**config.mk**
```make
export PLATFORM = asap7
export DESIGN_NAME = seq_divider
export DESIGN_NICKNAME = d
export VERILOG_FILES = /design/src/rtl/seq_divider.sv
export SDC_FILE = /design/constraint.sdc
export NUM_CORES = 1
export LEC_CHECK = 0
export BUFFER_PORTS_ARGS = -buffer_cell BUFx4_ASAP7_75t_R
export CAP_MARGIN = 30
export CORE_MARGIN = 3
export CORE_UTILIZATION = 58
export CORNER = BC
export DETAILED_ROUTE_END_ITERATION = 16
export PLACE_DENSITY = 0.82
export REMOVE_ABC_BUFFERS = 1
export SYNTH_ARGS = -nofsm -noshare
export SYNTH_HDL_FRONTEND = slang
export SYNTH_SLANG_ARGS = --single-unit
```
**constraint.sdc**
```tcl
# times in ps, capacitances in fF
create_clock -name clk -period 360 [get_ports clk]
set_input_delay 18 -clock clk [delete_from_list [all_inputs] [get_ports clk]]
set_output_delay 18 -clock clk [all_outputs]
set_load 10 [all_outputs]
```
**src/rtl/seq_divider.sv**
```systemverilog
// Iterative restoring divider: 2W-bit dividend / W-bit divisor -> W-bit quotient and remainder,
// one quotient bit per clock, start/ready/busy/done handshake.
module seq_divider #(
  parameter int WIDTH = 16
) (
  input  logic                 clk,
  input  logic                 rst_n,
  input  logic                 start,
  input  logic [2*WIDTH-1:0]   dividend,
  input  logic [WIDTH-1:0]     divisor,
  output logic                 ready,
  output logic                 busy,
  output logic                 done,
  output logic [WIDTH-1:0]     quotient,
  output logic [WIDTH-1:0]     remainder,
  output logic                 div_zero,
  output logic                 overflow
);

  localparam int CW = (WIDTH > 1) ? $clog2(WIDTH) : 1;

  typedef enum logic [1:0] {IDLE, RUN, DONE} state_t;

  state_t            state, state_nxt;
  logic [WIDTH-1:0]  pr;       // partial remainder, always < dvsr between iterations
  logic [WIDTH-1:0]  lo_sr;    // dividend low half shifts out MSB-first, quotient bits shift in
  logic [WIDTH-1:0]  dvsr;
  logic [CW-1:0]     cnt;

  logic [WIDTH:0]    trial;
  logic              trial_ge;
  logic [WIDTH-1:0]  pr_nxt;
  logic              accept, is_zero, is_ovf, last_iter;

  always_comb begin
    accept    = (state == IDLE) && start;
    is_zero   = (divisor == '0);
    is_ovf    = (dividend[2*WIDTH-1:WIDTH] >= divisor);
    // W+1-bit trial so the compare/subtract can never wrap
    trial     = {pr, lo_sr[WIDTH-1]};
    trial_ge  = (trial >= {1'b0, dvsr});
    pr_nxt    = trial_ge ? WIDTH'(trial - {1'b0, dvsr}) : trial[WIDTH-1:0];
    last_iter = (cnt == CW'(WIDTH-1));
  end

  always_comb begin
    state_nxt = state;
    case (state)
      IDLE: if (accept) state_nxt = (is_zero || is_ovf) ? DONE : RUN;
      RUN:  if (last_iter) state_nxt = DONE;
      DONE: state_nxt = IDLE;
      default: state_nxt = IDLE;
    endcase
  end

  always_ff @(posedge clk) begin
    if (!rst_n) begin
      state <= IDLE;
      ready <= 1'b1;
      busy  <= 1'b0;
      done  <= 1'b0;
    end else begin
      state <= state_nxt;
      ready <= (state_nxt == IDLE);
      busy  <= (state_nxt == RUN);
      done  <= (state_nxt == DONE);
    end
  end

  always_ff @(posedge clk) begin
    if (!rst_n) begin
      pr        <= '0;
      lo_sr     <= '0;
      dvsr      <= '0;
      cnt       <= '0;
      quotient  <= '0;
      remainder <= '0;
      div_zero  <= 1'b0;
      overflow  <= 1'b0;
    end else begin
      case (state)
        IDLE: begin
          if (start) begin
            dvsr     <= divisor;
            div_zero <= 1'b0;
            overflow <= 1'b0;
            if (is_zero) begin
              div_zero  <= 1'b1;
              quotient  <= '1;
              remainder <= dividend[WIDTH-1:0];
            end else if (is_ovf) begin
              overflow  <= 1'b1;
              quotient  <= '1;
              remainder <= '0;
            end else begin
              pr    <= dividend[2*WIDTH-1:WIDTH];
              lo_sr <= dividend[WIDTH-1:0];
              cnt   <= '0;
            end
          end
        end
        RUN: begin
          pr    <= pr_nxt;
          lo_sr <= {lo_sr[WIDTH-2:0], trial_ge};
          cnt   <= cnt + 1'b1;
          if (last_iter) begin
            quotient  <= {lo_sr[WIDTH-2:0], trial_ge};
            remainder <= pr_nxt;
          end
        end
        default: ;
      endcase
    end
  end

endmodule
```
* After elaboration in Yosys (flattened, before gate mapping) *
Cells that the tools add are included.

storage, ports and cells
  memories kept = 0
  register bits = 91
  bits of input ports = 51
  latch bits = 0
  bits in read-only memories = 0
  memory bits (writable) = 0

operators by class
  shift-type cells = 0
  muxes and demuxes = 30
  add/subtract/negate cells = 2
  multiply operators = 0
  $lt $le $gt $ge = 2
  divide/modulo/power cells = 0
  bitwise gates (word level) = 0
  reduce and logical (&&, ||, !) cells = 9
  equal/unequal tests = 9

operators with widths
  kind                                                 number
  2-to-1 mux 16 bit                                    15
  one-hot mux 16 bit (2 select lines)                  4
  greater-or-equal comparator 17 x 16 -> 1 bit         1
  greater-or-equal comparator 16 bit                   1
  zero test 16 bit                                     1
  subtractor 16 bit                                    1
  2-to-1 mux 4 bit                                     3
  inequality test 2 bit, second input constant         4
  one-hot mux 4 bit (2 select lines)                   1
  AND reduction 4 bit                                  2
  2-to-1 mux 2 bit                                     3
  adder 4 x 1 -> 4 bit, second input constant          1
  equality test 2 x 1 -> 1 bit, second input constant  2
  equality test 4 bit, second input constant           1
  zero test 2 bit                                      2
  one-hot mux 2 bit (2 select lines)                   1
  2-to-1 mux 1 bit                                     3
  inequality test 3 bit, second input constant         1
  equality test 2 bit, second input constant           1
  AND reduction 2 bit                                  1
  nonzero test 2 bit                                   1
  logical AND 1 bit                                    1
  logical OR 1 bit                                     1

* Depth between registers and ports, before layout *
Gate-level depths: netlist (run 1).

  depth after elaboration = 6
  mapped depth = 12
  gate-level depth less buffers = 12

* Least setup slack after synthesis (run 1) *
No wires, ideal clock.

  path kind = reg2reg
  from = reg pr[5]
  to = reg pr[14]
  path buffers = 1
  setup time = 10.1 ps
  clock period less this slack = 293.9 ps
  data required time = 349.9 ps
  path slack = 66.1 ps
  stages on the path, launching flop included = 12
  data arrival time = 283.8 ps
  cells stage by stage = DFFHQNx1 XNOR2x1 AND2x4 AO32x1 AO221x1 AOI21x1 OAI21x1 BUFx6f AND2x4 OA211x2 OR4x1 OA211x2

between the ends
  word-level cells in the longest chain between the ends = 3
  elaborated cells on any way between the ends = 4
  those cells by class = 1 x add/sub; 1 x order compare; 2 x mux

RTL lines
  element                                                                                   line    text
  from (decl)                                                                               25      logic [WIDTH-1:0] pr;
  from (signal assigned)                                                                    96      pr <= dividend[2*WIDTH-1:WIDTH];
  from (signal assigned)                                                                    103     pr <= pr_nxt;
  subtractor 16 bit / greater-or-equal comparator 17 x 16 -> 1 bit (equally long branches)  42, 41
  2-to-1 mux 16 bit *                                                                       42      pr_nxt = trial_ge ? WIDTH'(trial - {1'b0, dvsr}) : trial[WIDTH-1:0];
  one-hot mux 16 bit (2 select lines) *                                                     81      case (state)

Every way passes the cells marked *; elsewhere a longest branch is shown, timed or not.
A chain may end at the register's enable or synchronous reset.

* Worst setup path after layout (run 1) *
Same ends and word-level chain as after synthesis.

==> summary.md, run 1 <==
| Metric | Value |
|---|---|
| Register bit total from synthesis | `89` |
| Hold Path Depth | `3` |
| Hold Crit Class | `primary input to register` |
| CP top delay family | `compound AO/OA/AOI/OAI gates` |
| Post-CTS resize count | `0` |
| Max_cap viols | `0` |
| Setup-failing EPs final | `0` |
| Synthesized area per cell | `0.1247 µm²` |
| Post-route cell area | `92.50 µm²` |
| Clk network pwr share | `16.1%` |
| Clk Latency, worst-skew pair | `49 ps` |
| Asr flop ratio synth | `0%` |
| Placed Area | `89.78 µm²` |
| GRT Util Overall | `7.051%` |
| Gate power share | `50.3%` |
| Slew margin rel. | `51.63%` |
| CP arrival | `366 ps` |
| WL M4 | `296 µm` |
| Largest net degree at the start of global routing | `85` |
| # IOs | `88` |
| Crit end category | `register` |
| Vias in the first global route | `5671` |
| Switching power | `0.5658 mW` |
| DRT M2 WL | `698 µm` |
| TNS Setup | `0 ps` |
| Most used DFF post-synth | `DFFHQNx1` |
| Pleak | `59.38 nW` |
| Vias after detailed routing | `6280` |
| Drt drc | `0` |
| H-tree Lvls | `3` |
| Final nets | `778` |
| P_int | `0.9410 mW` |
| Post-synthesis adder-cell area fraction | `1.391%` |
| Clock Path Buffers | `2` |
| Post-CTS setup buffers | `0` |
| Fraction of the mapped netlist area in simple logic gates | `19.55%` |
| CP Max Fanout | `16` |
| Final Core Density | `69.61%` |
| CP Depth | `10` |
| Synth Cell Area | `80.69 µm²` |
| WP buf/inv | `0` |
| Gpl congestion | `0.5711` |
| M3 WL | `842 µm` |
| Most area-hungry cell type in the Yosys netlist | `DFFHQNx1` |
| Largest family of logic cells by synthesized area | `compound AO/OA/AOI/OAI gates` |
| Internal reg-to-reg setup slack | `42 ps` |
| DP HPWL | `1477 µm` |
| Pwr Density | `16290 nW/µm²` |
| Syn Inst Count | `647` |
| Global-route wire length before repair | `2943 µm` |
| Critical path class | `register to register` |
| Routed length per instance | `2.359 µm` |
| Worst path max stage delay | `56 ps` |
| CTS Hold Bufs | `12` |
| DR top layer | `M5` |
| Final WL | `1920 µm` |
| Worst R2R Path Depth | `10` |
| Starting DRT DRC Count | `254` |
| Fin crit share | `88.47%` |
| Outcome | `completed` |
| CTS tree | `done` |
| Die Height | `17.79 µm` |
| FF-to-FF End | `pr[14]$_SDFFE_PN0P_` |
| Crit path cell chain | `XNOR2x1 > AND2x4 > AO32x1 > AO221x1 > AOI21x1 > OAI21x1 > AND2x4 > OA211x2 > OR4x1 > OA211x2` |
| CTS root buffer | `BUFx4` |
| Ant. Diodes | `0` |
| RR Startpoint | `pr[5]$_SDFFE_PN0P_` |
| Peak VDD IR | `5.552 mV` |
| Post-synth top cells | `INVx1 (95), DFFHQNx1 (89), OA211x2 (86)` |
| Hold Slack | `2.199 ps` |
| Compound-Gate Fraction of Synth Area | `30.88%` |
| # placed instances | `786` |
| Top cells by area, synth | `DFFHQNx1 (32%), OA211x2 (12%), NAND2x1 (6.1%), XNOR2x2 (5.8%), INVx1 (5.1%)` |
| Yosys warning count | `1` |
| Antenna Nets Post-Route | `0` |
| Clock sinks | `89` |
| Die area | `316.6 µm²` |
| Switching part of the total power | `37.55%` |
| Cell row count | `42` |
| Setup crit end | `pr[14]$_SDFFE_PN0P_` |
| RSZ-0062 raised after global routing | `false` |
| Min cycle time layout | `318.5 ps` |
| Final Hold Violating Endpoints | `0` |
| Share of cells above drive strength 1 | `42.47%` |
| Initial core utilization | `60.72%` |
| IO buf count | `87` |
| Slowest-stage cell, CP | `DFFHQNx1` |
| Worst-Margin Slew | `154.8 ps` |
| Remaining Overflow, GRT | `0` |
| Layout area overhead | `14.64%` |
| Post-synth top area share | `32.16%` |
| TritonCTS Buffers | `9` |
| Highest clock rate | `3.140 GHz` |
| Slew Limit Fails | `0` |
| Xor and xnor area share after synthesis | `7.192%` |
| Critical Path Source Type | `register` |
| Core area | `132.9 µm²` |
| Post-synthesis sequential area ratio | `32.16%` |
| Sequential share of power | `33.6%` |
| Post-synth cell types | `37` |
| Post-route insts no fill | `814` |
| DRT Pass-1 Iters | `6` |
| WP data required | `407 ps` |
| Via density per instance | `7.715` |
| Skew final | `3.958 ps` |
| Beginning of the critical path | `pr[5]$_SDFFE_PN0P_` |
| Dominant cell by count in the synthesized netlist | `INVx1` |
| Clock slew at reported path FFs | `22 ps` |
| Die Wd | `17.79 µm` |
-- worst reg2reg max path, stage by stage, from the launching register on --
cell and delay [ps]:
DFFHQNx1 56, XNOR2x1 26, AND2x4 18, AO32x1 24, AO221x1 27, AOI21x1 17
OAI21x1 39, AND2x4 34, OA211x2 28, OR4x1 26, OA211x2 23
-- layout by cell type (no fill, tap or decap), types with 3 or more instances in the layout --
master    instances
BUFx2            13
OA211x2          86
OAI21x1           9
OA21x2           16
MAJx2             7
XOR2x2            5
AO22x1            7
NOR3x1            3
AO221x1          25
OR3x1            11
AND2x2           23
BUFx3             5
AO21x1           39
OR2x2            10
AOI221x1          6
XNOR2x2          29
DFFHQNx1         89
NAND3x1           5
NOR2x1           28
BUFx4            96
INVx1            95
OR4x1             3
NAND2x1          56
OA22x2            5
AND3x1           24
AOI21x1           9
-- metal layers --
layer	up-vias	GRT usage [%]
M1	2412	-
M2	3305	16.05
M3	488	12.95
M4	75	3.072
M5	0	2.349
M6	0	0
M7	-	0
-- stage by stage --
| stage | setup WS, ps | power (mW) |
|---|---|---|
| after floorplan | -103.4 | 1.139 |
| after global placement | 44.92 | 1.263 |
| after detailed placement | 40.64 | 1.272 |
| after CTS | 45.21 | 1.505 |
| after global routing | 32.61 | 1.548 |
| final | 41.52 | 1.507 |
-- power groups by stage --
stage | Sequential, mW | Combinational, mW | Clock, mW
after floorplan | 0.516 | 0.623 | 0
after global placement | 0.520 | 0.743 | 0
after detailed placement | 0.521 | 0.751 | 0
after CTS | 0.507 | 0.755 | 0.243
after global routing | 0.510 | 0.784 | 0.254
final | 0.507 | 0.758 | 0.243
-- kinds of logic after synthesis --
family / Yosys count
AND/OR/NAND/NOR: 170
buffers and inverters: 134
flip-flops: 89
adder cells (fa/ha/maj): 8
AO/OA/AOI/OAI: 210
XOR/XNOR: 36
-- worst min-delay path by stage --
stage | from | endpoint | slack (ps)
3_3_place_gp | remainder[11]$_SDFFE_PN0P_ | remainder[11]$_SDFFE_PN0P_ | 43
6_report | dividend[13] | remainder[13]$_SDFFE_PN0P_ | 2
5_1_grt | dividend[13] | remainder[13]$_SDFFE_PN0P_ | 0.4
2_1_floorplan | rst_n | cnt[1]$_SDFFE_PN0P_ | 18
4_1_cts | dividend[0] | remainder[0]$_SDFFE_PN0P_ | 1
3_5_place_dp | remainder[12]$_SDFFE_PN0P_ | remainder[12]$_SDFFE_PN0P_ | 44
-- cell type report --
type / count / area [µm²]
Fill cell: 706 / 40.39
Tap cell: 84 / 2.449
Inverter: 95 / 4.155
Multi-Input combinational cell: 424 / 47.62
Sequential cell: 89 / 25.95
Timing Repair Buffer: 107 / 10.56
Clock buffer: 12 / 1.502
Clock inverter: 3 / 0.2624
-- flip-flops by register name (all words and copies together), names as in the netlist --
register / cells
dvsr: 16
lo_sr: 16
pr: 16
quotient: 16
remainder: 16
cnt: 4
busy: 1
div_zero: 1
done: 1
overflow: 1
ready: 1
(Power assumes the default switching activity.)
==> run 2, diff against run 1 <==
--- a/config.mk
+++ b/config.mk
@@ -11,7 +11,7 @@
 export CORE_UTILIZATION = 58
 export CORNER = BC
 export DETAILED_ROUTE_END_ITERATION = 16
-export PLACE_DENSITY = 0.82
+export PLACE_DENSITY_LB_ADDON = 0.15
 export REMOVE_ABC_BUFFERS = 1
 export SYNTH_ARGS = -nofsm -noshare
 export SYNTH_HDL_FRONTEND = slang
==> summary.md, run 2 (synthesis gave the netlist of run 1 again) <==
| Metric | Value |
|---|---|
| Outcome | `completed` |
| Setup-failing EPs final | `0` |
| CTS root buffer | `BUFx4` |
| Fillers | `694` |
| Largest net degree at the start of global routing | `85` |
| Ant. Diodes | `0` |
| Clock slew at reported path FFs | `21 ps` |
| Die Height | `17.79 µm` |
| Most frequent cells in the layout | `BUFx4 (96), INVx1 (95), DFFHQNx1 (89), OA211x2 (86), NAND2x1 (56)` |
| Initial core utilization | `60.72%` |
| Antenna Nets Post-Route | `0` |
| WP data required | `408 ps` |
| Hold Slack | `2.415 ps` |
| Die Wd | `17.79 µm` |
| Crit end category | `register` |
| Highest clock rate | `3.144 GHz` |
| Via density per instance | `7.646` |
| Hold Crit Class | `primary input to register` |
| CP arrival | `366 ps` |
| Clk Latency, worst-skew pair | `50 ps` |
| Share of cells above drive strength 1 | `42.62%` |
| Critical Path Source Type | `register` |
| Min cycle time layout | `318.1 ps` |
| Pwr Density | `16950 nW/µm²` |
| Clock sinks | `89` |
| TritonCTS Buffers | `9` |
| Final WL | `1898 µm` |
| Slew margin rel. | `37.17%` |
| Global-route wire length before repair | `2889 µm` |
| Die area | `316.6 µm²` |
| GRT Util Overall | `6.994%` |
| Post-route cell area | `93.40 µm²` |
| DP HPWL | `1462 µm` |
| Remaining Overflow, GRT | `0` |
| Core area | `132.9 µm²` |
| IO buf count | `87` |
| Gr busiest metal | `M2` |
| Cell row count | `42` |
| Gpl congestion | `0.5682` |
| Fin crit share | `88.35%` |
| Worst R2R Path Depth | `10` |
| M2 usage | `16.43%` |
| Global routing M4 resource utilization | `3.255%` |
| CP Max Fanout | `16` |
| Skew final | `3.465 ps` |
| Commonest non-fill, non-tap cell in the layout | `BUFx4` |
| H-tree Lvls | `3` |
| Slew Limit Fails | `0` |
| Max_cap viols | `0` |
| Peak VDD IR | `5.259 mV` |
| Final Hold Violating Endpoints | `0` |
| Final nets | `779` |
| Post-CTS resize count | `0` |
| Post-CTS setup buffers | `0` |
| Clock Path Buffers | `2` |
| Layout area overhead | `15.76%` |
| DRT Pass-1 Iters | `4` |
| Pleak | `60.31 nW` |
| Worst-Margin Slew | `201.0 ps` |
| Vias after detailed routing | `6239` |
| Total Power | `1.584 mW` |
| Drt drc | `0` |
| Vias in the first global route | `5609` |
| # IOs | `88` |
| Hold Path Depth | `3` |
| Grt M3 use | `12.10%` |
| Critical path class | `register to register` |
| Routed length per instance | `2.326 µm` |
| CTS tree | `done` |
| Starting DRT DRC Count | `253` |
| RSZ-0062 raised after global routing | `false` |
| Placed Area | `89.78 µm²` |
## run 2: final timing paths
path | from | to | slack [ps]
worst max-delay path | pr[5]$_SDFFE_PN0P_ | pr[14]$_SDFFE_PN0P_ | 42
worst min-delay path | dividend[14] | remainder[14]$_SDFFE_PN0P_ | 2
worst max register to register | pr[5]$_SDFFE_PN0P_ | pr[14]$_SDFFE_PN0P_ | 42
worst min register to register | remainder[12]$_SDFFE_PN0P_ | remainder[12]$_SDFFE_PN0P_ | 43
## run 2: final cells by class
cell class | instances | area (µm²) | share of cell area, %
multi-input combinational | 424 | 47.62 | 50.98
sequential | 89 | 25.95 | 27.79
timing repair buffer | 108 | 10.63 | 11.38
inverter | 95 | 4.155 | 4.449
tap | 84 | 2.449 | 2.623
clock buffer | 14 | 2.377 | 2.544
clock inverter | 2 | 0.2187 | 0.2342
## run 2: worst max-delay path, cell delays in order, from the launching register on
cell and delay [ps]:
DFFHQNx1 56, XNOR2x1 25, AND2x4 18, AO32x1 23, AO221x1 27, AOI21x1 17, OAI21x1 38, AND2x4 32
OA211x2 28, OR4x1 25, OA211x2 23
## run 2: where the power goes
| group | internal (mW) | total (mW) | switching, mW |
|---|---|---|---|
| clock network | 0.182 | 0.322 | 0.140 |
| registers | 0.455 | 0.506 | 0.0512 |
| logic | 0.376 | 0.755 | 0.379 |
## run 2: timing repair
item,in CTS,in global routing
endpoints found under the hold margin,12,2
endpoints found under the setup margin,0,0
hold buffers,12,2
## run 2: metal layers
| metal | up-vias | wire length (µm) |
|---|---|---|
| M7 | - | 0 |
| M4 | 67 | 321 |
| M5 | 4 | 66 |
| M6 | 0 | 0 |
| M1 | 2417 | - |
| M3 | 485 | 818 |
| M2 | 3266 | 692 |
## run 2: through the flow
step | setup WS (ps) | util (%) | instances | TNS (ps)
6_report | 41.93 | 70.29 | 816 | 0
3_5_place_dp | 40.45 | 67.57 | 786 | 0
3_3_place_gp | 45.46 | 67.57 | 786 | 0
2_1_floorplan | -103.4 | - | 608 | -2250
4_1_cts | 44.77 | 70.18 | 814 | 0
5_1_grt | 34.57 | 70.29 | 816 | 0
==> run 3, diff against run 2 <==
--- a/config.mk
+++ b/config.mk
@@ -12,7 +12,6 @@
 export CORNER = BC
 export DETAILED_ROUTE_END_ITERATION = 16
 export PLACE_DENSITY_LB_ADDON = 0.15
-export REMOVE_ABC_BUFFERS = 1
 export SYNTH_ARGS = -nofsm -noshare
 export SYNTH_HDL_FRONTEND = slang
 export SYNTH_SLANG_ARGS = --single-unit
==> summary.md, run 3 (synthesis gave the netlist of run 1 again) <==
| Metric | Value |
|---|---|
| Clock sinks | `89` |
| Vias after detailed routing | `6213` |
| Global-route wire length before repair | `2925 µm` |
| CP arrival | `366 ps` |
| Sequential share of power | `32.0%` |
| # IOs | `88` |
| Pleak | `60.09 nW` |
| Cell row count | `42` |
| Die area | `316.6 µm²` |
| Largest net degree at the start of global routing | `85` |
| P_int | `1.009 mW` |
| GRT Util Overall | `7.084%` |
| Max_cap viols | `0` |
| DP HPWL | `1466 µm` |
| H-tree Lvls | `3` |
| Post-CTS resize count | `0` |
| Antenna Nets Post-Route | `0` |
| Routed length per instance | `2.364 µm` |
| Core area | `132.9 µm²` |
| DRT M2 WL | `704 µm` |
| Final Core Density | `70.08%` |
| Fin crit share | `88.37%` |
| TritonCTS Buffers | `9` |
| DRT Pass-1 Iters | `4` |
| Remaining Overflow, GRT | `0` |
| Hold Crit Class | `primary input to register` |
| Slowest-stage cell, CP | `DFFHQNx1` |
| Peak VDD IR | `5.481 mV` |
| IO buf count | `87` |
| Slew Limit Fails | `0` |
| Critical path class | `register to register` |
| Min cycle time layout | `318.1 ps` |
| Outcome | `completed` |
| Switching part of the total power | `36.22%` |
| Fillers | `710` |
| Setup-failing EPs final | `0` |
| Slew margin rel. | `56.79%` |
| Pwr Density | `16990 nW/µm²` |
| Worst path max stage delay | `56 ps` |
| Skew final | `3.688 ps` |
| Ant. Diodes | `0` |
| TNS Setup | `0 ps` |
| Syn Nets | `699` |
| CTS tree | `done` |
| CP Max Fanout | `16` |
| Die Height | `17.79 µm` |
| Gate power share | `47.7%` |
| Clk network pwr share | `20.3%` |
| Clock slew at reported path FFs | `23 ps` |
| CP top delay family | `compound AO/OA/AOI/OAI gates` |
| Clock Path Buffers | `2` |
| Final WL | `1922 µm` |
| Final nets | `776` |
| Switching power | `0.5730 mW` |
| Commonest non-fill, non-tap cell in the layout | `BUFx4` |
| WP data required | `408 ps` |
| Drt drc | `0` |
| Die Wd | `17.79 µm` |
| Crit path cell chain | `XNOR2x1 > AND2x4 > AO32x1 > AO221x1 > AOI21x1 > OAI21x1 > AND3x1 > XNOR2x2 > AO221x1 > OA211x2` |
| Clk Latency, worst-skew pair | `50 ps` |
| WL M4 | `286 µm` |
| Share of cells above drive strength 1 | `42.39%` |
| Starting DRT DRC Count | `217` |
| Vias in the first global route | `5508` |
| Gpl congestion | `0.5696` |
| Highest clock rate | `3.143 GHz` |
| CTS root buffer | `BUFx4` |
| Crit end category | `register` |
| Layout area overhead | `15.41%` |
| Total Power | `1.582 mW` |
| WP buf/inv | `0` |
| RSZ-0062 raised after global routing | `false` |
| Most frequent cells in the layout | `BUFx4 (96), INVx1 (95), DFFHQNx1 (89), OA211x2 (86), NAND2x1 (56)` |
| M3 WL | `841 µm` |
| Worst-Margin Slew | `138.3 ps` |
| Critical Path Source Type | `register` |
| Final Hold Violating Endpoints | `0` |
| Via density per instance | `7.642` |
| Initial core utilization | `60.72%` |
| Most Frequent Cell on Critical Path | `AO221x1` |
==> run 3: changes by cell type in the layout (fill, tap and decap cells not counted) <==
cell    delta
BUFx3      -2
INVx5      -1
INVx6      +1
BUFx4f     -1
==> run 3: timing repair <==
action	in CTS	in global routing
hold buffers	12	1
setup buffers	0	0
endpoints found under the hold margin	12	1
==> run 3: routing by layer <==
metal,share of wire [%],GRT usage [%]
M7,0,0
M6,0,0
M2,37,16.32
M4,15,2.901
M5,4.6,2.524
M3,44,12.87
==> run 3: cell type report <==
class / instances / area (µm²) / share of cell area (%)
Multi-Input combinational cell: 424 / 47.62 / 51.14
Inverter: 95 / 4.155 / 4.462
Sequential cell: 89 / 25.95 / 27.87
Timing Repair Buffer: 105 / 10.38 / 11.15
Clock inverter: 2 / 0.2333 / 0.2505
Clock buffer: 14 / 2.333 / 2.505
Tap cell: 84 / 2.449 / 2.630
==> run 3: through the flow <==
| step | hold WS, ps | cell area (µm²) | cells | setup slack [ps] |
|---|---|---|---|---|
| final | 2.807 | 93.12 | 813 | 41.86 |
| after CTS | 0.2597 | 93.05 | 812 | 46.23 |
| after detailed placement | 42.82 | 89.61 | 784 | 42.20 |
| after floorplan | 25.74 | 80.69 | 647 | 66.15 |
| after global placement | 42.44 | 89.61 | 784 | 45.95 |
| after global routing | 0.4550 | 93.12 | 813 | 34.34 |
==> run 3: power by group through the flow <==
stage	registers [mW]	logic [mW]	clock network, mW
after CTS	0.506	0.753	0.322
after detailed placement	0.521	0.749	0
final	0.506	0.754	0.321
after global placement	0.520	0.742	0
after floorplan	0.513	0.646	0
after global routing	0.510	0.782	0.332
==> run 3: path summary, 6_finish.rpt <==
path,from,endpoint,slack (ps),cells after the start
setup / recovery,dvsr[5]$_SDFFE_PN0P_,remainder[3]$_SDFFE_PN0P_,42,10
hold / removal,dividend[11],remainder[11]$_SDFFE_PN0P_,3,4
setup reg to reg,dvsr[5]$_SDFFE_PN0P_,remainder[3]$_SDFFE_PN0P_,42,10
hold reg to reg,remainder[12]$_SDFFE_PN0P_,remainder[12]$_SDFFE_PN0P_,43,1
==> run 3: worst min-delay path, delay by kind of cell <==
family / cells / cell delay (ps)
buffers and inverters: 2 / 28
AOI/OAI and AO/OA: 2 / 19
